**src/rtl/freq_div_prog.sv**
```systemverilog
// Multi-channel programmable clock divider.
// Each channel counts 0..div and produces either a 50% duty divided clock
// (square mode) or a one-cycle enable pulse (tick mode). Divisor and mode
// writes to a running channel go to a shadow register and take effect at
// that channel's next terminal count, so the outputs never glitch.
module freq_div_prog #(
  parameter int CNT_W    = 26,
  parameter int NUM_CH   = 4,
  parameter int CH_W     = 2,
  parameter int DEF_DIV  = 20000,
  parameter int DEF_MODE = 0
) (
  input  logic              clk,
  input  logic              rst_n,
  input  logic [NUM_CH-1:0] en,
  input  logic              sync_clr,
  input  logic              cfg_we,
  input  logic [CH_W-1:0]   cfg_ch,
  input  logic [CNT_W-1:0]  cfg_div,
  input  logic              cfg_mode,
  output logic [NUM_CH-1:0] clk_out,
  output logic [NUM_CH-1:0] tick,
  output logic [NUM_CH-1:0] pending
);

  typedef enum logic {
    MODE_SQUARE = 1'b0,
    MODE_TICK   = 1'b1
  } mode_t;

  localparam logic [CNT_W-1:0] RST_DIV  = CNT_W'(DEF_DIV);
  localparam mode_t            RST_MODE = (DEF_MODE != 0) ? MODE_TICK : MODE_SQUARE;

  for (genvar i = 0; i < NUM_CH; i++) begin : g_ch
    logic [CNT_W-1:0] cnt;
    logic [CNT_W-1:0] div;
    logic [CNT_W-1:0] sh_div;
    mode_t            mode;
    mode_t            sh_mode;
    logic             clk_q;
    logic             tick_q;
    logic             pend_q;
    logic             wr;
    logic             term;

    // Writes addressed beyond NUM_CH match no channel and are dropped.
    assign wr   = cfg_we && (cfg_ch == CH_W'(i));
    assign term = (cnt == div);

    // Channel state: priority is reset, disable, sync_clr, terminal, increment.
    always_ff @(posedge clk or negedge rst_n) begin
      if (!rst_n) begin
        cnt     <= '0;
        div     <= RST_DIV;
        sh_div  <= RST_DIV;
        mode    <= RST_MODE;
        sh_mode <= RST_MODE;
        clk_q   <= 1'b0;
        tick_q  <= 1'b0;
        pend_q  <= 1'b0;
      end else if (!en[i]) begin
        cnt    <= '0;
        clk_q  <= 1'b0;
        tick_q <= 1'b0;
        pend_q <= 1'b0;
        // A direct write is newer than any stale shadow, so it wins.
        if (wr) begin
          div     <= cfg_div;
          mode    <= mode_t'(cfg_mode);
          sh_div  <= cfg_div;
          sh_mode <= mode_t'(cfg_mode);
        end else if (pend_q) begin
          div  <= sh_div;
          mode <= sh_mode;
        end
      end else if (sync_clr) begin
        cnt    <= '0;
        clk_q  <= 1'b0;
        tick_q <= 1'b0;
        if (pend_q) begin
          div  <= sh_div;
          mode <= sh_mode;
        end
        // The old shadow is consumed above before a same-cycle write replaces it.
        if (wr) begin
          sh_div  <= cfg_div;
          sh_mode <= mode_t'(cfg_mode);
          pend_q  <= 1'b1;
        end else begin
          pend_q  <= 1'b0;
        end
      end else if (term) begin
        cnt    <= '0;
        tick_q <= 1'b1;
        if (pend_q) begin
          div  <= sh_div;
          mode <= sh_mode;
          if (sh_mode != mode)          clk_q <= 1'b0;
          else if (sh_mode == MODE_TICK) clk_q <= 1'b1;
          else                          clk_q <= ~clk_q;
        end else begin
          clk_q <= (mode == MODE_TICK) ? 1'b1 : ~clk_q;
        end
        if (wr) begin
          sh_div  <= cfg_div;
          sh_mode <= mode_t'(cfg_mode);
          pend_q  <= 1'b1;
        end else begin
          pend_q  <= 1'b0;
        end
      end else begin
        cnt    <= cnt + CNT_W'(1);
        tick_q <= 1'b0;
        if (mode == MODE_TICK) clk_q <= 1'b0;
        if (wr) begin
          sh_div  <= cfg_div;
          sh_mode <= mode_t'(cfg_mode);
          pend_q  <= 1'b1;
        end
      end
    end

    assign clk_out[i] = clk_q;
    assign tick[i]    = tick_q;
    assign pending[i] = pend_q;
  end

endmodule

```
**config.mk**
```make
export PLATFORM = ihp-sg13g2
export DESIGN_NAME = freq_div_prog
export DESIGN_NICKNAME = d
export VERILOG_FILES = /design/src/rtl/freq_div_prog.sv
export SDC_FILE = /design/constraint.sdc
export NUM_CORES = 1
export LEC_CHECK = 0
export BUFFER_PORTS_ARGS = -buffer_cell sg13g2_buf_2
export CAP_MARGIN = 10
export CORE_MARGIN = 20
export CORE_UTILIZATION = 65
export DETAILED_ROUTE_END_ITERATION = 8
export GPL_TIMING_DRIVEN = 1
export PLACE_DENSITY = 0.86
export SLEW_MARGIN = 20
export SYNTH_ARGS = -nofsm -noshare
export SYNTH_HDL_FRONTEND = slang
export SYNTH_SLANG_ARGS = --single-unit
export TNS_END_PERCENT = 50
```
**constraint.sdc**
```tcl
create_clock -name clk -period 2.1 [get_ports clk]
set_input_delay 0.315 -clock clk [delete_from_list [all_inputs] [get_ports clk]]
set_output_delay 0.315 -clock clk [all_outputs]
set_load 0.02 [all_outputs]
```
==> out/metrics.csv, run 1 <==
metric,value,unit
synth.yosys.seq_area_share,0.500,
grt_max_degree,9,
vias_per_cell,7.07,
core_region_area,48900,µm²
floorplan.tapcells,0,
insertedDiodeCount,0,
ctsLongestPathBuffers,3,
die_area,69500,µm²
drc_markers,0,
grt_pass1_vias,13500,
postCtsSetupRepairBufs,0,
status,finished clean,
finalWeightedCongestion,0.500,
start_util,0.665,
critPathCaptureType,flip-flop,
synthesis.nets,1946,
avgRoutedWirePerCell,31.0,µm
power.density,500,nW/µm²
io_buffer_count,48,
first_pass_iters,5,
global_route.usage.total,0.114,
routed_wl,61100,µm
synth.area.mux_share,0.0312,
finish.net_count,1999,
worstSkewPairLatency,0.32,ns
vdd.ir_drop.worst,8.26,mV
combinational_family_with_the_most_area_after_synthesis,simple AND/OR/NAND/NOR gates,
grt_pass1_wl,94800,µm
ys_seq_elements,332,
holdBufCountCts,0,
synth_area,32500,µm²
critical_path.max_stage_delay,0.41,ns
clkSinkCount,332,
cts-buffers-inserted,51,
cts_root_buffer,buf_8,
fin_crit,1.77,ns
placement.cell_area,31800,µm²
cts_tree,built,
setup.worst_path.start_class,flip-flop,
drv_fanout,0,
place.detailed.hpwl,44700,µm
crit_path_frequent_cell,buf_1,
layout-area-overhead-vs-synth,5.25,%
synth-compound-area-share,0.124,
path_class_of_the_lowest_slack_min_delay_path,input port to flip-flop,
timing.fmax,564,MHz
max-slew-margin-rel,0.812,
finalPower,17.1,mW
syn_area_per_cell,17.0,µm²
remaining_antenna_violation_count_after_routing,0,
static-leakage-power,1170,nW
post_route_cells_drive_above_1_share,0.0661,
syn-instance-count,1909,
setup_viol_count_final,0,
ioPinCount,49,
placementRows,58,
number_of_h_tree_levels,3,
antenna_found_initial,0,
unrepaired_setup_endpoints_after_global_routing,false,
die_width,264,µm
share_of_the_clock_period_used_by_the_worst_path,0.844,
chipHeight,264,µm
clock_skew,0.00719,ns
post_cts_resize_count,0,
critPathArrivalTime,1.96,ns
critPathRequiredTime,2.29,ns
report.final.slew_viol_count,0,
final_layout_setup_total_negative_slack,0,ns
grt_overflow_total,0,
layout.cell_area.non_filler,34200,µm²
synth-xor-area-share,0.0906,
finalHoldViolCount,0,
area_share_of_and_or_nand_nor_cells_after_synthesis,0.156,
criticalPathCategory,flip-flop to flip-flop,
maxCapViolations,0,
cp_cell_sequence,xnor2_1 > nand4_1 > nor4_1 > a21o_1 > buf_1 > buf_1 > a22oi_1,
cts.reportedPaths.clkPinSlew,0.03,ns
synth-warning-count,1,
critical_path_s_slowest_cell,nor4_1,
count_of_unique_library_cells_instantiated_by_yosys,30,
dr_total_vias,13900,
max_slew.worst_pin.slew,0.471,ns
initialDrtViolationCount,1050,
timing.critical_path.fanout_max,8,
==> kinds of logic after synthesis <==
group                     after synthesis
AOI/OAI and AO/OA                     415
and+or+nand+nor                       559
muxes                                  56
buffers and inverters                 344
DFF                                   332
xor gates and xnor gates              203
==> per-stage QoR <==
step / util / setup slack (ns) / std cells / hold WS, ns
after global placement: 0.651 / 0.329 / 1909 / 0.271
after floorplan: - / 0.759 / 1909 / 0.260
after CTS: 0.700 / 0.383 / 1967 / 0.189
after global routing: 0.700 / 0.206 / 1967 / 0.178
after detailed placement: 0.651 / 0.273 / 1909 / 0.275
final: 0.700 / 0.327 / 1967 / 0.208
==> path summary, 6_finish.rpt <==
path,startpoint,end,slack [ns],cells after the start
min in group asynchronous,rst_n,g_ch[3].cnt[25],0.23,1
min,en[0],g_ch[0].pend_q,0.21,3
max reg2reg,g_ch[3].cnt[0],g_ch[3].div[1],0.33,7
min reg2reg,g_ch[3].sh_div[2],g_ch[3].sh_div[2],0.28,2
max in group asynchronous,rst_n,g_ch[0].sh_mode,1.05,4
max,g_ch[3].cnt[0],g_ch[3].div[1],0.33,7
==> sequential cells by signal, indices dropped and copies added, names as in the netlist <==
| signal | flops |
|---|---|
| g_ch.sh_div | 104 |
| g_ch.cnt | 104 |
| g_ch.mode | 4 |
| g_ch.tick_q | 4 |
| g_ch.pend_q | 4 |
| g_ch.sh_mode | 4 |
| g_ch.div | 104 |
| g_ch.clk_q | 4 |
==> synth_stat cells, drive strengths merged <==
master / instances / area, µm²
a22oi: 50 / 542
o21ai: 231 / 2100
xnor2: 102 / 1480
or3: 1 / 12.7
and2: 14 / 127
nor2b: 5 / 45.4
nand2: 109 / 791
nor4: 26 / 337
buf: 273 / 2800
xor2: 101 / 1470
nor2: 183 / 1330
and4: 17 / 247
nand3b: 49 / 622
and3: 32 / 406
nand2b: 5 / 45.4
nand3: 59 / 535
a221oi: 4 / 58.1
mux2: 56 / 1020
or2: 4 / 36.3
a21oi: 90 / 816
a21o: 40 / 508
dfrbpq: 332 / 16300
nor3: 24 / 218
inv: 71 / 386
nand4: 31 / 337
==> critical path: cells and delay by family, from the launching register on <==
family / cells / cell delay, ns
buf+inv: 2 / 0.39
simple gates: 2 / 0.54
xor+xnor: 1 / 0.13
flops: 1 / 0.25
compound gates: 2 / 0.34
==> power by group <==
group / switching (mW) / total [mW] / internal [mW]
clock: 1.87 / 5.49 / 3.62
sequential: 0.432 / 10.1 / 9.67
combinational: 0.829 / 1.52 / 0.693
total: 3.13 / 17.1 / 14.0
==> final cells by class <==
class                           count  area [µm²]
Fill cell                        2050       14700
Clock buffer                       57        2390
Sequential cell                   332       16300
Clock inverter                      1        10.9
Multi-Input combinational cell   1233       13100
Inverter                           71         386
Timing Repair Buffer              273        2110
==> per-layer routing <==
metal / up-vias / part of all wire / routed length, µm / GRT usage
Metal2: 6606 / 0.52 / 31600 / 0.293
Metal1: 6732 / - / - / -
Metal3: 574 / 0.42 / 25800 / 0.170
Metal5: - / 0.00020 / 12 / 0
Metal4: 4 / 0.059 / 3580 / 0.00731
==> cells in the final DEF, fill, tap and decap left out, types with 17 or more instances in the layout <==
master / count
a21o_1: 40
a21oi_1: 90
a22oi_1: 50
and3_1: 27
and4_1: 17
buf_1: 211
buf_16: 48
buf_2: 61
dfrbpq_1: 332
inv_1: 71
mux2_1: 56
nand2_1: 109
nand3_1: 59
nand3b_1: 49
nand4_1: 31
nor2_1: 183
nor3_1: 24
nor4_1: 21
o21ai_1: 231
xnor2_1: 102
xor2_1: 101
Power figures use the tool's default switching activity.
==> run 2: changes to the inputs <==
--- a/config.mk
+++ b/config.mk
@@ -8,10 +8,10 @@
 export BUFFER_PORTS_ARGS = -buffer_cell sg13g2_buf_2
 export CAP_MARGIN = 10
 export CORE_MARGIN = 20
-export CORE_UTILIZATION = 65
+export CORE_UTILIZATION = 62
 export DETAILED_ROUTE_END_ITERATION = 8
 export GPL_TIMING_DRIVEN = 1
-export PLACE_DENSITY = 0.86
+export PLACE_DENSITY = 0.82
 export SLEW_MARGIN = 20
 export SYNTH_ARGS = -nofsm -noshare
 export SYNTH_HDL_FRONTEND = slang
==> constraint.sdc (replaced) <==
create_clock -name clk -period 1.64 [get_ports clk]
set_input_delay 0.246 -clock clk [delete_from_list [all_inputs] [get_ports clk]]
set_output_delay 0.246 -clock clk [all_outputs]
set_load 0.02 [all_outputs]
==> run 2 against run 1 <==
  * Die area grew 4.1%
  * Cell area is 1.0% higher
  * Clock-buffer cell count unchanged
  * Routed wire length down 2.2%
  * Power increased by 28%
  * Sequential power up 28%
  * Clock skew up 0.0025 ns
  * Critical endpoint is now g_ch[3].div[5]
  * Largest cell class unchanged
==> out/metrics.csv, run 2 (same netlist as run 1, synthesis figures left out) <==
metric,value,unit,change
status,finished clean,,unchanged
drv_fanout,0,,unchanged
antenna_found_initial,0,,unchanged
io_buffer_count,48,,unchanged
die_area,72400,µm²,was 69500 µm²
path_class_of_the_lowest_slack_min_delay_path,input port to flip-flop,,unchanged
fill_cells,2282,,was 2050
place.detailed.hpwl,44600,µm,was 44700 µm
fin_crit,1.53,ns,was 1.77 ns
power.density,633,nW/µm²,was 500 nW/µm²
critical_path_s_slowest_cell,nor4_1,,unchanged
power_report.internal_total,17.9,mW,was 14.0 mW
grt_pass1_wl,93200,µm,was 94800 µm
postCtsSetupRepairBufs,0,,unchanged
cts_tree,built,,unchanged
maxCapViolations,0,,unchanged
initialDrtViolationCount,826,,was 1050
ctsLongestPathBuffers,3,,unchanged
unrepaired_setup_endpoints_after_global_routing,false,,unchanged
cp_cell_sequence,xor2_1 > nor4_1 > and3_2 > a21o_1 > buf_2 > buf_1 > a21o_1,,was xnor2_1 > nand4_1 > nor4_1 > a21o_1 > buf_1 > buf_1 > a22oi_1
netSwitchingPower,3.95,mW,was 3.13 mW
max_slew.worst_pin.slew,0.403,ns,was 0.471 ns
start_util,0.638,,was 0.665
grt_overflow_total,0,,unchanged
avgRoutedWirePerCell,30.1,µm,was 31.0 µm
critPathCaptureType,flip-flop,,unchanged
clkSinkCount,332,,unchanged
vias_per_cell,6.84,,was 7.07
static-leakage-power,1260,nW,was 1170 nW
finish.net_count,2018,,was 1999
global_route.usage.total,0.107,,was 0.114
critical_path.max_stage_delay,0.26,ns,was 0.41 ns
clock_power_share,0.321,,about the same
remaining_antenna_violation_count_after_routing,0,,unchanged
vdd.ir_drop.worst,8.91,mV,was 8.26 mV
chipHeight,269,µm,was 264 µm
drc_markers,0,,unchanged
layout.cell_area.non_filler,34600,µm²,was 34200 µm²
die_width,269,µm,was 264 µm
dr_total_vias,13600,,was 13900
placementRows,59,,was 58
floorplan.tapcells,0,,unchanged
leading_cell_type_in_the_layout_fill_and_taps_excluded,dfrbpq_1,,unchanged
core_region_area,51000,µm²,was 48900 µm²
timing.critical_path.fanout_max,8,,unchanged
ioPinCount,49,,unchanged
max-slew-margin-rel,0.839,,was 0.812
post_route_cells_drive_above_1_share,0.0841,,was 0.0661
criticalPathCategory,flip-flop to flip-flop,,unchanged
report.final.slew_viol_count,0,,unchanged
holdBufCountCts,0,,unchanged
biggest_registers_after_layout,"g_ch.cnt: 104 flops, g_ch.div: 104 flops, g_ch.sh_div: 104 flops",,unchanged
grt_max_degree,9,,unchanged
cts-buffers-inserted,51,,unchanged
power_switching_share,0.180,,was 0.183
final_layout_setup_total_negative_slack,0,ns,unchanged
setup.worst_path.start_class,flip-flop,,unchanged
final_core_util,0.679,,was 0.700
setup_viol_count_final,0,,unchanged
insertedDiodeCount,0,,unchanged
first_pass_iters,4,,was 5
layout_common_cells,"dfrbpq_1, o21ai_1, buf_1",,unchanged
cts_root_buffer,buf_8,,unchanged
finalWeightedCongestion,0.499,,was 0.500
power.share.combinational,0.089,,about the same
finalHoldViolCount,0,,unchanged
number_of_h_tree_levels,3,,unchanged
grt_pass1_vias,13500,,about the same
seq_power_share,0.590,,about the same
worstSkewPairLatency,0.32,ns,about the same
clock_skew,0.00973,ns,was 0.00719 ns
post_cts_resize_count,0,,unchanged
cts.reportedPaths.clkPinSlew,0.03,ns,about the same
finalPower,21.9,mW,was 17.1 mW
critPathArrivalTime,1.73,ns,was 1.96 ns
share_of_the_clock_period_used_by_the_worst_path,0.936,,was 0.844
placement.cell_area,32200,µm²,was 31800 µm²
layout-area-overhead-vs-synth,6.32,%,was 5.25%
crit_path_frequent_cell,a21o_1,,was buf_1
routed_wl,59700,µm,was 61100 µm
critPathRequiredTime,1.84,ns,was 2.29 ns
timing.fmax,652,MHz,was 564 MHz
## run 2: cell types whose count changed in the layout (fill, tap and decap cells not counted), sizes merged
cell and change:
buf +19
## run 2: per-layer routing
metal / routed length, µm / global-route usage
Metal2: 30700 / 0.271
Metal3: 26000 / 0.166
Metal4: 2840 / 0.00333
Metal5: 98 / 0
## run 2: cell type report
class                   instances  area, µm²  area share
multi-input cells            1233      13100       0.378
clock inverters                 1       10.9    0.000315
inverters                      71        386      0.0112
flip-flops and latches        332      16300       0.470
repair buffers                292       2450      0.0710
clock buffers                  57       2390      0.0691
## run 2: final timing paths
path / from / to / slack, ns / cells after the start
max: g_ch[3].cnt[8] / g_ch[3].div[5] / 0.11 / 7
min: cfg_div[20] / g_ch[0].sh_div[20] / 0.16 / 2
max reg2reg: g_ch[3].cnt[8] / g_ch[3].div[5] / 0.11 / 7
min reg2reg: g_ch[3].sh_div[14] / g_ch[3].sh_div[14] / 0.28 / 2
max in group asynchronous: rst_n / g_ch[3].sh_mode / 0.78 / 4
min in group asynchronous: rst_n / g_ch[2].div[11] / 0.35 / 2
## run 2: worst max-delay path, delay by kind of cell (launching register included)
kind / cells / cell delay, ns
and+or+nand+nor: 2 / 0.47
DFF: 1 / 0.23
xor gates and xnor gates: 1 / 0.13
AOI/OAI and AO/OA: 2 / 0.29
buffers and inverters: 2 / 0.31
## run 2: power groups by stage
stage	registers [mW]	logic, mW	clock network (mW)
final	12.9	1.95	7.03
after floorplan	12.8	1.43	0
after CTS	12.9	1.92	7.03
after global placement	13.0	1.80	0
after global routing	13.0	2.15	7.31
after detailed placement	13.0	1.89	0
## run 2: through the flow
| stage | worst slack [ns] | std cells | hold WS [ns] |
|---|---|---|---|
| after floorplan | 0.368 | 1909 | 0.260 |
| after global placement | 0.172 | 1928 | 0.271 |
| after detailed placement | 0.130 | 1928 | 0.275 |
| after CTS | 0.140 | 1986 | 0.130 |
| after global routing | 0.0124 | 1986 | 0.121 |
| final | 0.105 | 1986 | 0.163 |
